[config.mk]
export PLATFORM = asap7
export DESIGN_NAME = mem_port_arbiter_flat
export DESIGN_NICKNAME = d
export VERILOG_FILES = /design/src/rtl/mem_port_arbiter_if.sv /design/src/rtl/mem_port_arbiter.sv /design/src/flat_wrapper.sv
export SDC_FILE = /design/constraint.sdc
export NUM_CORES = 1
export LEC_CHECK = 0
export BUFFER_PORTS_ARGS = -buffer_cell BUFx2_ASAP7_75t_R
export CORE_AREA = 1 1 14.8 15
export CORNER = TC
export DETAILED_ROUTE_END_ITERATION = 10
export DIE_AREA = 0 0 15.8 16
export PLACE_DENSITY = 0.81
export SLEW_MARGIN = 20
export SYNTH_ARGS = -nofsm -noshare
export SYNTH_HDL_FRONTEND = slang
export SYNTH_SLANG_ARGS = --single-unit
[constraint.sdc]
# times in ps, capacitances in fF
create_clock -name clk_i -period 350 [get_ports clk_i]
set_clock_uncertainty 15 [all_clocks]
set_input_delay 17.5 -clock clk_i [delete_from_list [all_inputs] [get_ports clk_i]]
set_output_delay 17.5 -clock clk_i [all_outputs]
set_load 2 [all_outputs]
[src/rtl/mem_port_arbiter_if.sv]
// rtl/mem_port_arbiter_if.sv - fetch/LSU request ports, RAM port and protection/status bundle
interface mem_port_arbiter_if #(
    parameter int AddrWidth = 32,
    parameter int DataWidth = 32,
    parameter int CntWidth  = 16
);
    logic                   instr_req_i;
    logic [AddrWidth-1:0]   instr_addr_i;
    logic                   instr_gnt_o;
    logic                   instr_rvalid_o;
    logic                   instr_err_o;
    logic [DataWidth-1:0]   instr_rdata_o;

    logic                   data_req_i;
    logic                   data_we_i;
    logic [DataWidth/8-1:0] data_be_i;
    logic [AddrWidth-1:0]   data_addr_i;
    logic [DataWidth-1:0]   data_wdata_i;
    logic                   data_gnt_o;
    logic                   data_rvalid_o;
    logic                   data_err_o;
    logic [DataWidth-1:0]   data_rdata_o;

    logic                   mem_req_o;
    logic                   mem_we_o;
    logic [DataWidth/8-1:0] mem_be_o;
    logic [AddrWidth-1:0]   mem_addr_o;
    logic [DataWidth-1:0]   mem_wdata_o;
    logic                   mem_rvalid_i;
    logic [DataWidth-1:0]   mem_rdata_i;

    logic                   prot_en_i;
    logic [AddrWidth-1:0]   prot_base_i;
    logic [AddrWidth-1:0]   prot_limit_i;
    logic [CntWidth-1:0]    viol_count_o;
    logic [AddrWidth-1:0]   viol_addr_o;
    logic                   proto_err_o;

    modport slave (
        input  instr_req_i, instr_addr_i,
        output instr_gnt_o, instr_rvalid_o, instr_err_o, instr_rdata_o,
        input  data_req_i, data_we_i, data_be_i, data_addr_i, data_wdata_i,
        output data_gnt_o, data_rvalid_o, data_err_o, data_rdata_o,
        output mem_req_o, mem_we_o, mem_be_o, mem_addr_o, mem_wdata_o,
        input  mem_rvalid_i, mem_rdata_i,
        input  prot_en_i, prot_base_i, prot_limit_i,
        output viol_count_o, viol_addr_o, proto_err_o
    );

    modport master (
        output instr_req_i, instr_addr_i,
        input  instr_gnt_o, instr_rvalid_o, instr_err_o, instr_rdata_o,
        output data_req_i, data_we_i, data_be_i, data_addr_i, data_wdata_i,
        input  data_gnt_o, data_rvalid_o, data_err_o, data_rdata_o,
        input  mem_req_o, mem_we_o, mem_be_o, mem_addr_o, mem_wdata_o,
        output mem_rvalid_i, mem_rdata_i,
        output prot_en_i, prot_base_i, prot_limit_i,
        input  viol_count_o, viol_addr_o, proto_err_o
    );
endinterface

[src/rtl/mem_port_arbiter.sv]
// rtl/mem_port_arbiter.sv - two-port (fetch/LSU) arbiter onto a single-port RAM with write protection
module mem_port_arbiter #(
    parameter int AddrWidth = 32,
    parameter int DataWidth = 32,
    parameter int CntWidth  = 16
) (
    input  logic              clk_i,
    input  logic              rst_ni,
    mem_port_arbiter_if.slave bus
);
    typedef enum logic [1:0] {RESP_NONE, RESP_INSTR, RESP_DATA, RESP_ERR} resp_e;
    typedef enum logic {PRIO_INSTR, PRIO_DATA} prio_e;

    resp_e                resp_q, resp_d;
    prio_e                prio_q, prio_d;
    logic [CntWidth-1:0]  viol_count_q;
    logic [AddrWidth-1:0] viol_addr_q;
    logic                 proto_err_q;
    logic                 drop_q;

    logic gnt_instr, gnt_data, in_range, blocked, stray;

    always_comb begin
        gnt_data  = 1'b0;
        gnt_instr = 1'b0;
        in_range  = 1'b0;
        blocked   = 1'b0;
        resp_d    = RESP_NONE;
        prio_d    = prio_q;

        gnt_data  = rst_ni && bus.data_req_i && (!bus.instr_req_i || prio_q == PRIO_DATA);
        gnt_instr = rst_ni && bus.instr_req_i && !gnt_data;
        // A base above the limit yields no match, i.e. an empty range.
        in_range  = (bus.data_addr_i >= bus.prot_base_i) && (bus.data_addr_i <= bus.prot_limit_i);
        blocked   = gnt_data && bus.data_we_i && bus.prot_en_i && in_range;

        if (gnt_instr) begin
            resp_d = RESP_INSTR;
        end else if (blocked) begin
            resp_d = RESP_ERR;
        end else if (gnt_data) begin
            resp_d = RESP_DATA;
        end

        if (rst_ni && bus.instr_req_i && bus.data_req_i) begin
            prio_d = (prio_q == PRIO_DATA) ? PRIO_INSTR : PRIO_DATA;
        end
    end

    always_comb begin
        bus.instr_gnt_o = gnt_instr;
        bus.data_gnt_o  = gnt_data;
        bus.mem_req_o   = gnt_instr || (gnt_data && !blocked);
        bus.mem_we_o    = gnt_data && bus.data_we_i;
        bus.mem_be_o    = '0;
        bus.mem_addr_o  = '0;
        bus.mem_wdata_o = '0;
        if (gnt_instr) begin
            bus.mem_be_o   = '1;
            bus.mem_addr_o = bus.instr_addr_i;
        end else if (gnt_data) begin
            bus.mem_be_o    = bus.data_be_i;
            bus.mem_addr_o  = bus.data_addr_i;
            bus.mem_wdata_o = bus.data_wdata_i;
        end
    end

    // Responses are suppressed while reset is low so an in-flight one is lost.
    always_comb begin
        bus.instr_rvalid_o = rst_ni && (resp_q == RESP_INSTR) && bus.mem_rvalid_i;
        bus.instr_rdata_o  = (resp_q == RESP_INSTR) ? bus.mem_rdata_i : '0;
        bus.instr_err_o    = 1'b0;
        bus.data_rvalid_o  = rst_ni && (((resp_q == RESP_DATA) && bus.mem_rvalid_i) ||
                                        (resp_q == RESP_ERR));
        bus.data_rdata_o   = (resp_q == RESP_DATA) ? bus.mem_rdata_i : '0;
        bus.data_err_o     = rst_ni && (resp_q == RESP_ERR);
        bus.viol_count_o   = viol_count_q;
        bus.viol_addr_o    = viol_addr_q;
        bus.proto_err_o    = proto_err_q;
    end

    // drop_q covers a RAM response still in flight across the reset edge.
    assign stray = bus.mem_rvalid_i && !drop_q &&
                   ((resp_q == RESP_NONE) || (resp_q == RESP_ERR));

    always_ff @(posedge clk_i) begin
        if (!rst_ni) begin
            resp_q       <= RESP_NONE;
            prio_q       <= PRIO_DATA;
            viol_count_q <= '0;
            viol_addr_q  <= '0;
            proto_err_q  <= 1'b0;
            drop_q       <= 1'b1;
        end else begin
            resp_q <= resp_d;
            prio_q <= prio_d;
            drop_q <= 1'b0;
            if (blocked) begin
                viol_addr_q <= bus.data_addr_i;
                if (viol_count_q != '1) begin
                    viol_count_q <= viol_count_q + 1'b1;
                end
            end
            if (stray) begin
                proto_err_q <= 1'b1;
            end
        end
    end
endmodule
[src/flat_wrapper.sv]
// flat-port wrapper written by rule: the top's interface ports become plain ports
module mem_port_arbiter_flat 
#(
    parameter int AddrWidth = 32,
    parameter int DataWidth = 32,
    parameter int CntWidth  = 16
)
  (clk_i, rst_ni, bus_instr_req_i, bus_instr_addr_i, bus_instr_gnt_o, bus_instr_rvalid_o, bus_instr_err_o, bus_instr_rdata_o, bus_data_req_i, bus_data_we_i, bus_data_be_i, bus_data_addr_i, bus_data_wdata_i, bus_data_gnt_o, bus_data_rvalid_o, bus_data_err_o, bus_data_rdata_o, bus_mem_req_o, bus_mem_we_o, bus_mem_be_o, bus_mem_addr_o, bus_mem_wdata_o, bus_mem_rvalid_i, bus_mem_rdata_i, bus_prot_en_i, bus_prot_base_i, bus_prot_limit_i, bus_viol_count_o, bus_viol_addr_o, bus_proto_err_o);
  mem_port_arbiter_if #(.AddrWidth(AddrWidth), .DataWidth(DataWidth), .CntWidth(CntWidth)) bus_i ();
  input  logic clk_i;
  input  logic rst_ni;
  input wire logic [$bits(bus_i.instr_req_i)-1:0] bus_instr_req_i;
  input wire logic [$bits(bus_i.instr_addr_i)-1:0] bus_instr_addr_i;
  output wire logic [$bits(bus_i.instr_gnt_o)-1:0] bus_instr_gnt_o;
  output wire logic [$bits(bus_i.instr_rvalid_o)-1:0] bus_instr_rvalid_o;
  output wire logic [$bits(bus_i.instr_err_o)-1:0] bus_instr_err_o;
  output wire logic [$bits(bus_i.instr_rdata_o)-1:0] bus_instr_rdata_o;
  input wire logic [$bits(bus_i.data_req_i)-1:0] bus_data_req_i;
  input wire logic [$bits(bus_i.data_we_i)-1:0] bus_data_we_i;
  input wire logic [$bits(bus_i.data_be_i)-1:0] bus_data_be_i;
  input wire logic [$bits(bus_i.data_addr_i)-1:0] bus_data_addr_i;
  input wire logic [$bits(bus_i.data_wdata_i)-1:0] bus_data_wdata_i;
  output wire logic [$bits(bus_i.data_gnt_o)-1:0] bus_data_gnt_o;
  output wire logic [$bits(bus_i.data_rvalid_o)-1:0] bus_data_rvalid_o;
  output wire logic [$bits(bus_i.data_err_o)-1:0] bus_data_err_o;
  output wire logic [$bits(bus_i.data_rdata_o)-1:0] bus_data_rdata_o;
  output wire logic [$bits(bus_i.mem_req_o)-1:0] bus_mem_req_o;
  output wire logic [$bits(bus_i.mem_we_o)-1:0] bus_mem_we_o;
  output wire logic [$bits(bus_i.mem_be_o)-1:0] bus_mem_be_o;
  output wire logic [$bits(bus_i.mem_addr_o)-1:0] bus_mem_addr_o;
  output wire logic [$bits(bus_i.mem_wdata_o)-1:0] bus_mem_wdata_o;
  input wire logic [$bits(bus_i.mem_rvalid_i)-1:0] bus_mem_rvalid_i;
  input wire logic [$bits(bus_i.mem_rdata_i)-1:0] bus_mem_rdata_i;
  input wire logic [$bits(bus_i.prot_en_i)-1:0] bus_prot_en_i;
  input wire logic [$bits(bus_i.prot_base_i)-1:0] bus_prot_base_i;
  input wire logic [$bits(bus_i.prot_limit_i)-1:0] bus_prot_limit_i;
  output wire logic [$bits(bus_i.viol_count_o)-1:0] bus_viol_count_o;
  output wire logic [$bits(bus_i.viol_addr_o)-1:0] bus_viol_addr_o;
  output wire logic [$bits(bus_i.proto_err_o)-1:0] bus_proto_err_o;
  assign bus_i.instr_req_i = bus_instr_req_i;
  assign bus_i.instr_addr_i = bus_instr_addr_i;
  assign bus_instr_gnt_o = bus_i.instr_gnt_o;
  assign bus_instr_rvalid_o = bus_i.instr_rvalid_o;
  assign bus_instr_err_o = bus_i.instr_err_o;
  assign bus_instr_rdata_o = bus_i.instr_rdata_o;
  assign bus_i.data_req_i = bus_data_req_i;
  assign bus_i.data_we_i = bus_data_we_i;
  assign bus_i.data_be_i = bus_data_be_i;
  assign bus_i.data_addr_i = bus_data_addr_i;
  assign bus_i.data_wdata_i = bus_data_wdata_i;
  assign bus_data_gnt_o = bus_i.data_gnt_o;
  assign bus_data_rvalid_o = bus_i.data_rvalid_o;
  assign bus_data_err_o = bus_i.data_err_o;
  assign bus_data_rdata_o = bus_i.data_rdata_o;
  assign bus_mem_req_o = bus_i.mem_req_o;
  assign bus_mem_we_o = bus_i.mem_we_o;
  assign bus_mem_be_o = bus_i.mem_be_o;
  assign bus_mem_addr_o = bus_i.mem_addr_o;
  assign bus_mem_wdata_o = bus_i.mem_wdata_o;
  assign bus_i.mem_rvalid_i = bus_mem_rvalid_i;
  assign bus_i.mem_rdata_i = bus_mem_rdata_i;
  assign bus_i.prot_en_i = bus_prot_en_i;
  assign bus_i.prot_base_i = bus_prot_base_i;
  assign bus_i.prot_limit_i = bus_prot_limit_i;
  assign bus_viol_count_o = bus_i.viol_count_o;
  assign bus_viol_addr_o = bus_i.viol_addr_o;
  assign bus_proto_err_o = bus_i.proto_err_o;
  mem_port_arbiter #(.AddrWidth(AddrWidth), .DataWidth(DataWidth), .CntWidth(CntWidth)) u_core (.clk_i(clk_i), .rst_ni(rst_ni), .bus(bus_i));
endmodule
=== After elaboration in Yosys (flattened, before gate mapping) ===
Index checks and enable logic that the tools add are counted.

* $add $sub $neg: 1
* $lt $le $gt $ge: 2
* Equal/unequal tests: 4
* Muxes and demuxes: 13
* Bitwise gates (word level): 1
* Reduce and logical (&&, ||, !) cells: 28

{| class="wikitable"
|+ Operator list
! operator !! number
|-
| 2-to-1 mux 32 bit || 6
|-
| greater-or-equal comparator 32 bit || 1
|-
| <= comparator 32 bit || 1
|-
| logical AND 1 bit || 17
|-
| adder 16 x 1 -> 16 bit, second input constant || 1
|-
| != test 16 bit, second input constant || 1
|-
| 2-to-1 mux 4 bit || 2
|-
| == test 2 bit, second input constant || 2
|-
| zero test 1 bit || 4
|-
| logical OR 1 bit || 4
|-
| 2-to-1 mux 2 bit || 2
|-
| 2-to-1 mux 1 bit || 3
|-
| == test 2 x 1 -> 1 bit, second input constant || 1
|-
| zero test 2 bit || 1
|-
| AND reduction 2 bit || 1
|-
| OR reduction 2 bit || 1
|-
| NOT 1 bit || 1
|}

* Register bits after elaboration: 53
* Output and inout bits: 189
* Logic and storage cells: 56

=== Depth between registers and ports, before layout ===
Gate-level depths: netlist (run 1).

* Depth in word-level cells: 9
* Depth in mapped cells: 12
* Mapped depth without buffers: 9

=== Worst setup path after synthesis (run 1) ===
No wires, ideal clock.

* Path kind: reg2reg
* Start: register u_core.viol_count_q[1] (netlist: u_core.bus.viol_count_o[1])
* End: register u_core.viol_count_q[4] (netlist: u_core.bus.viol_count_o[4])
* Arrival time: 362.8 ps
* Slack: -48.8 ps
* Stages on the path, launching flop included: 9
* Buffers on the path: 1
* Clock period less this slack: 398.8 ps
* Cells stage by stage: DFFHQNx1 > OR5x1 > OR5x1 > OR2x2 > OR3x1 > OR3x1 > BUFx2 > AND3x1 > NOR3x1

* Longest elaborated chain between the ends: 2

{| class="wikitable"
|+ RTL lines
! item !! RTL line !! source
|-
| from (decl) || mem_port_arbiter.sv:16 || <nowiki>logic [CntWidth-1:0] viol_count_q;</nowiki>
|-
| from (signal assigned) || mem_port_arbiter.sv:101 || <nowiki>viol_count_q <= viol_count_q + 1'b1;</nowiki>
|-
| parallel branches: the longest is 2 deep, another holds adder 16 x 1 -> 16 bit || -- ||
|}

Several ways; the timed one is not identified.
A chain may end at the register's enable or synchronous reset.

=== Final worst setup path (run 1) ===
* Start: input bus_prot_base_i[23]
* End: output bus_mem_req_o

* Longest elaborated chain between the ends: 6

{| class="wikitable"
|+ RTL lines
! item !! RTL line !! source
|-
| from (decl) || flat_wrapper.sv:35 || <nowiki>input wire logic [$bits(bus_i.prot_base_i)-1:0] bus_prot_base_i;</nowiki>
|-
| greater-or-equal comparator 32 bit || mem_port_arbiter.sv:34 || <nowiki>in_range = (bus.data_addr_i >= bus.prot_base_i) && (bus.data_addr_i <= bus.prot_limit_i);</nowiki>
|-
| logical AND 1 bit || mem_port_arbiter.sv:34 ||
|-
| logical AND 1 bit || mem_port_arbiter.sv:35 || <nowiki>blocked = gnt_data && bus.data_we_i && bus.prot_en_i && in_range;</nowiki>
|-
| zero test 1 bit || mem_port_arbiter.sv:53 || <nowiki>bus.mem_req_o = gnt_instr || (gnt_data && !blocked);</nowiki>
|-
| logical AND 1 bit || mem_port_arbiter.sv:53 ||
|-
| logical OR 1 bit || mem_port_arbiter.sv:53 ||
|-
| to (decl) || flat_wrapper.sv:27 || <nowiki>output wire logic [$bits(bus_i.mem_req_o)-1:0] bus_mem_req_o;</nowiki>
|}

No other way between the ends.

==> run summary, run 1 <==
## Route
- 6.725 — DR vias/cell
- 0 — count of unresolved DRC violations after routing
- 465 µm — M4 WL post-DR
- 2893 µm — wirelength, routed
- 0 — ANT nets after route
- 2.212 µm — Routed wire per std cell
- 8796 — routed vias
- 900 µm — routed length on M2
- 4 — first-pass iteration count of the detailed router
- 182 — Initial DRC Count
- 1321 µm — amount of wire on M3 after detailed routing

## Cells and area
- BUFx2 — most common cell after layout, fill and taps aside
- 65.08% — area added between synthesis and finish
- 0.6849 — fraction of final layout cells sized beyond drive strength 1
- 967 — layout filler cell count
- 1408 — Nets
- 385 x BUFx2, 133 x BUFx3, 110 x INVx1, 80 x AND3x1, 54 x OA21x2 — most frequent cells in the layout
- 0 — Inserted Diodes

## STA
- 1.039 — portion of the clock cycle consumed by the worst path in the final layout
- 0.5143 — worst relative slew slack
- 363.8 ps — Final Critical Period
- -262.0 ps — setup TNS
- 50 — Final setup violation count
- 2749 MHz — Fmax
- 0 — number of failing hold endpoints at the final stage
- 155.4 ps — slew at the pin with the worst max-slew slack
- 0 — fin. max-slew vios
- yes — RSZ-0062 raised after global routing
- -13.80 ps — final setup slack of the worst path

## Pwr
- 4669 nW/µm² — cell area power density
- 187.6 µW — sw power
- 0.213 — clock network fraction of total power
- 131.1 nW — Leakage
- 0.3170 — Switching Fraction
- 404.0 µW — P_int
- 0.002157 V — IR drop worst, VDD
- 591.7 µW — post-layout total power
- 0.310 — Seq pwr share
- 0.478 — Logic pwr share

## Worst setup path
- 3 — critical path fanouts, max
- primary input — launching element type of the critical path
- output port — crit path capture type
- 318 ps — Critical Path RT
- primary input to output port — Worst Path Class, Setup
- BUFx2 > XOR2x1 > OR4x1 > OR4x1 > OR2x2 > AO211x2 > AND5x1 > OR5x1 > BUFx10 > AO21x1 > BUFx3 — critical-path cell list
- 48 ps — critical path's largest stage delay
- OR4x1 — Critical Path Most Common Cell
- OR5x1 — master of the slowest instance on the critical path
- 331 ps — data arrival time of the critical path

## Place
- 0.6102 — global placer's final weighted congestion
- 2166 µm — DP Wirelength
- 390 — quantity of I/O buffers inserted on ports

## Yosys
- 76.78 µm² — post-synthesis cell area
- 0.2955 — area fraction in compound gates after synthesis
- DFFHQNx1 20%, AND3x1 9.3%, XNOR2x2 8.8% — main area contributors after synthesis
- 1 — Warnings, synthesis
- 0 — fraction of registers with async set/reset
- DFFHQNx1 — largest area contributor in the netlist
- 0.01538 — adder-cell area share of the yosys netlist
- 0.2013 — Synth top area share
- 42 — count of different cell masters after synthesis
- 0.2613 — basic-gate share of the synthesized area counting and, or, nand and nor cells
- 0.2013 — register area share after synthesis
- 53 — #FFs+latches synth
- DFFHQNx1 — dominant synthesized flop cell
- 0.1134 µm² — average instance area after synthesis
- 0.1132 — xor and xnor area share after synthesis
- 880 — net count after synthesis
- 677 — Synth Instances
- compound AO/OA/AOI/OAI gates — main combinational cell family by area after synthesis

## Floorplan
- 15.80 µm — floorplan die width
- 189.6 µm² — Std-Cell Core Area
- 51 — number of placement rows
- 16 µm — height of the die
- 392 — I/O pin count
- 0.4049 — initial core utilization
- 252.8 µm² — Die Area

## Global routing
- 4174 µm — global-route wire length before repair
- 59 — largest net degree at the start of global routing
- 8416 — via count of the first global-routing pass
- 0.2524 — global routing usage on M2
- 0.2461 — M3 Use GR
- 0.07197 — GR M4 Demand/Resource
- 0.1268 — all-layer global routing usage
- M2 — Most Crowded Layer GR
- 0 — global-route congestion overflow total

## Status
- setup timing — violated checks
- finished with violations — run status

## CTS
- 2 — Longest Clk Path Bufs
- 32 ps — clock transition time at the flip-flop clock pins of the worst setup and hold paths
- built — CTS tree
- BUFx4 — root cell of the clock tree
- 63 ps — clock network latency to the later pin of the worst-skew pair
- 5 — clock buffer count from CTS
- 53 — clock sink total
- 2 — maximum level of the CTS H-tree

## Worst hold path
- primary input to flop — Worst Hold Class

## Job
- 0 — reported max-cap violation count

==> flip-flops by register name (all words and copies together) (netlist names) <==
| signal | count |
|---|---|
| u_core.prio_q | 1 |
| u_core.bus.proto_err_o | 1 |
| u_core.bus.viol_count_o | 16 |
| u_core.bus.viol_addr_o | 32 |
| u_core.drop_q | 1 |
| u_core.resp_q | 2 |
==> logic make-up after synthesis <==
family | Yosys count
AO/OA/AOI/OAI | 183
XOR/XNOR | 54
adder cells (fa/ha/maj) | 9
buffers and inverters | 158
flip-flops | 53
other | 1
AND/OR/NAND/NOR | 219
==> metal layers <==
layer | up-vias | share of wire
M3 | 742 | 0.46
M6 | 0 | 0
M4 | 229 | 0.16
M5 | 0 | 0.071
M2 | 4421 | 0.31
M1 | 3404 | -
M7 | - | 0
==> path summary, 6_finish.rpt <==
kind | from | slack, ps | cells past startpoint | to
worst max register to register | u_core.bus.viol_count_o[3]$_SDFFE_PN0P_ | -9 | 8 | u_core.bus.viol_count_o[11]$_SDFFE_PN0P_
worst min register to register | u_core.bus.viol_addr_o[1]$_SDFFE_PN0P_ | 52 | 2 | u_core.bus.viol_addr_o[1]$_SDFFE_PN0P_
worst max-delay path | bus_prot_base_i[23] | -14 | 11 | bus_mem_req_o
worst min-delay path | bus_data_addr_i[23] | 2 | 4 | u_core.bus.viol_addr_o[23]$_SDFFE_PN0P_
==> stage by stage <==
stage / cells / hold WS, ps / area (µm²) / util / setup WS [ps]
finish: 1308 / 2.114 / 126.7 / 0.6684 / -13.80
global route: 1308 / 0.3991 / 126.7 / 0.6684 / -23.85
CTS: 1296 / 0.4394 / 122.8 / 0.6478 / -13.42
detailed placement: 1232 / 28.38 / 115.4 / 0.6087 / -52.93
global placement: 1232 / 27.12 / 115.4 / 0.6087 / -49.92
floorplan: 677 / 5.072 / 78.57 / - / -34.67
==> Yosys cell counts, types with 4 or more instances <==
library cell / n
AO221x1: 4
AO22x1: 40
AND5x1: 8
OA211x2: 28
OR5x1: 6
BUFx2: 41
NOR2x1: 10
AND2x2: 45
NAND2x1: 27
AND3x1: 82
XNOR2x2: 42
OA21x2: 54
OR2x2: 10
OR3x1: 9
OAI22x1: 13
AO21x1: 18
INVx1: 111
XOR2x2: 10
OR4x1: 7
DFFHQNx1: 53
AND4x1: 12
AO31x2: 7
MAJx2: 9
==> layout make-up <==
| cell class | instances | area (µm²) | area share |
|---|---|---|---|
| Sequential cell | 53 | 15.45 | 0.1219 |
| Tap cell | 102 | 2.974 | 0.02347 |
| Tie cell | 1 | 0.04374 | 0.0003451 |
| Clock inverter | 2 | 0.4228 | 0.003336 |
| Timing Repair Buffer | 568 | 47.56 | 0.3752 |
| Clock buffer | 6 | 0.9477 | 0.007477 |
| Multi-Input combinational cell | 465 | 54.44 | 0.4295 |
| Inverter | 111 | 4.899 | 0.03865 |
==> critical path: cells and delay by family <==
family | cells | cell delay [ps]
AO/OA/AOI/OAI | 2 | 44
XOR/XNOR | 1 | 24
buffers and inverters | 3 | 67
AND/OR/NAND/NOR | 5 | 176
==> power groups by stage <==
stage	sequential [mW]	combinational, mW	clock [mW]
after global placement	0.191	0.244	0
after CTS	0.183	0.263	0.127
after global routing	0.183	0.293	0.132
after detailed placement	0.191	0.246	0
after floorplan	0.192	0.135	0
final	0.183	0.283	0.126
==> timing repair <==
item	in CTS	in global routing
hold buffers	38	1
endpoints found under the setup margin	45	67
pin swaps	21	15
hold endpoints to repair	29	1
gates resized for setup	45	88
gates cloned	7	4
setup buffers	11	9
Note: power is estimated with default switching activity, not from simulation.
==> run 2, diff against run 1 <==
--- a/config.mk
+++ b/config.mk
@@ -10,7 +10,7 @@
 export CORNER = TC
 export DETAILED_ROUTE_END_ITERATION = 10
 export DIE_AREA = 0 0 15.8 16
-export PLACE_DENSITY = 0.81
+export PLACE_DENSITY_LB_ADDON = 0.05
 export SLEW_MARGIN = 20
 export SYNTH_ARGS = -nofsm -noshare
 export SYNTH_HDL_FRONTEND = slang
==> run 2 against run 1 <==
The run still ends with setup timing unresolved. Final cell count down 0.84%. Setup slack improved by 3.2 ps. Largest cell class unchanged. Highest routed layer unchanged. Critical endpoint is now u_core.bus.viol_count_o[6]$_SDFFE_PN0P_. Largest power group unchanged. Global-route usage hardly changed. Die area is the same. Register-to-register slack got worse by 2 ps. Critical path depth fell by 3. Via count shrank 2.7%.
==> run summary, run 2 (synthesis results as in run 1) <==
## Status
- finished with violations — run status
- setup timing — violated checks

## CTS
- built — CTS tree
- BUFx4 — root cell of the clock tree
- 53 — clock sink total, unchanged
- 61 ps — clock network latency to the later pin of the worst-skew pair, -2 ps
- 5 — clock buffer count from CTS, unchanged
- 2 — Longest Clk Path Bufs, unchanged
- 2 — maximum level of the CTS H-tree, unchanged
- 32 ps — clock transition time at the flip-flop clock pins of the worst setup and hold paths, about the same

## Floorplan
- 0.4049 — initial core utilization, unchanged
- 189.6 µm² — Std-Cell Core Area, unchanged
- 252.8 µm² — Die Area, unchanged
- 16 µm — height of the die, unchanged
- 15.80 µm — floorplan die width, unchanged
- 392 — I/O pin count, unchanged
- 51 — number of placement rows, unchanged

## Global routing
- 59 — largest net degree at the start of global routing, unchanged
- 0.1272 — all-layer global routing usage, +0.0003347
- 0 — global-route congestion overflow total, unchanged
- 4113 µm — global-route wire length before repair, -1.5%
- 8021 — via count of the first global-routing pass, -4.7%

## Worst setup path
- flop — launching element type of the critical path
- flop to flop — Worst Path Class, Setup
- 6 — critical path fanouts, max, +3
- 396 ps — Critical Path RT, +78 ps
- flop — crit path capture type
- 407 ps — data arrival time of the critical path, +75 ps

## Route
- 0 — ANT nets after route, unchanged
- 2814 µm — wirelength, routed, -2.7%
- 116 — Initial DRC Count, -36%
- 0 — count of unresolved DRC violations after routing, unchanged
- 8555 — routed vias, -2.7%
- 6.596 — DR vias/cell, -1.9%
- 4 — first-pass iteration count of the detailed router, unchanged
- 2.170 µm — Routed wire per std cell, -1.9%

## Place
- 1235 — Post-Place Cells, +0.24%
- 390 — quantity of I/O buffers inserted on ports, unchanged
- -52.00 ps — worst slack, placed, +0.9295 ps
- 2152 µm — DP Wirelength, -0.63%
- 0.5926 — global placer's final weighted congestion, -2.9%

## Job
- 0 — reported max-cap violation count, unchanged

## Cells and area
- BUFx2 — most common cell after layout, fill and taps aside
- 62.40% — area added between synthesis and finish
- 375 x BUFx2, 138 x BUFx3, 109 x INVx1, 79 x AND3x1, 54 x OA21x2 — most frequent cells in the layout
- 0.6787 — fraction of final layout cells sized beyond drive strength 1, -0.006248
- 32 — flip-flop count of the largest register after layout, unchanged
- 1297 — number of standard cells in the final layout excluding fillers, -0.84%
- 0 — Inserted Diodes, unchanged
- 1397 — Nets, -0.78%

## Pwr
- 0.001708 V — IR drop worst, VDD, -21%
- 4443 nW/µm² — cell area power density, -4.8%
- 554.0 µW — post-layout total power, -6.4%
- 128.0 nW — Leakage, -2.3%

## Worst hold path
- primary input to flop — Worst Hold Class

## STA
- 0 — number of failing hold endpoints at the final stage, unchanged
- -10.61 ps — final setup slack of the worst path, +3.191 ps
- 2773 MHz — Fmax, +0.89%
- 166.7 ps — slew at the pin with the worst max-slew slack, +11.25 ps
- 360.6 ps — Final Critical Period, -3.191 ps
- yes — RSZ-0062 raised after global routing
- 0 — fin. max-slew vios, unchanged
- 1.030 — portion of the clock cycle consumed by the worst path in the final layout, -0.009118
- 0.4792 — worst relative slew slack, -0.03514
- -69.78 ps — setup TNS, +192.2 ps
- 13 — Final setup violation count, -74%

[run 2: layer usage]
| layer | up-vias | GRT usage | routed length (µm) |
|---|---|---|---|
| M1 | 3384 | - | - |
| M5 | 0 | 0.05930 | 226 |
| M3 | 673 | 0.2327 | 1211 |
| M2 | 4258 | 0.2564 | 934 |
| M4 | 240 | 0.07967 | 441 |
| M7 | - | 0 | 0 |
| M6 | 0 | 0 | 0 |
[run 2: timing repair]
item	CTS	global route
setup endpoints to repair	49	65
hold buffers	29	1
setup buffers	12	2
pin swaps	16	21
gates cloned	6	5
resized for setup	42	87
endpoints found under the hold margin	26	1
[run 2: report_power, final]
group | switching (mW) | internal [mW]
Clock | 0.0634 | 0.0307
Combinational | 0.116 | 0.160
Sequential | 0.00150 | 0.182
Total | 0.181 | 0.373
[run 2: worst max-delay path, stage by stage (launching register included)]
cell and delay [ps]:
DFFHQNx1 57, OR5x1 54, OR5x1 48, OR2x2 32
OR3x1 33, OR3x1 42, BUFx6f 28, AND5x1 26
AO21x2 25
[run 2: final cells by class]
cell class	count	area (µm²)
clock buffer	5	0.5103
tap	102	2.974
inverter	111	4.928
multi-input combinational	466	54.51
timing repair buffer	556	46.00
sequential	53	15.45
tie	1	0.04374
fill	1162	64.92
clock inverter	3	0.2624
[run 2: final timing paths]
| kind | endpoint | startpoint | slack [ps] | cells after the start |
|---|---|---|---|---|
| max | u_core.bus.viol_count_o[6]$_SDFFE_PN0P_ | u_core.bus.viol_count_o[4]$_SDFFE_PN0P_ | -11 | 8 |
| min | u_core.bus.viol_addr_o[23]$_SDFFE_PN0P_ | bus_data_addr_i[23] | 3 | 4 |
| max reg2reg | u_core.bus.viol_count_o[6]$_SDFFE_PN0P_ | u_core.bus.viol_count_o[4]$_SDFFE_PN0P_ | -11 | 8 |
| min reg2reg | u_core.bus.viol_addr_o[19]$_SDFFE_PN0P_ | u_core.bus.viol_addr_o[19]$_SDFFE_PN0P_ | 51 | 2 |
[run 2: through the flow]
stage / utilization / cell area (µm²) / hold slack [ps]
after global placement: 0.6101 / 115.7 / 27.36
after detailed placement: 0.6101 / 115.7 / 26.90
after global routing: 0.6576 / 124.7 / 0.1731
after CTS: 0.6418 / 121.7 / 0.5227
after floorplan: - / 78.57 / 5.072
final: 0.6576 / 124.7 / 2.701
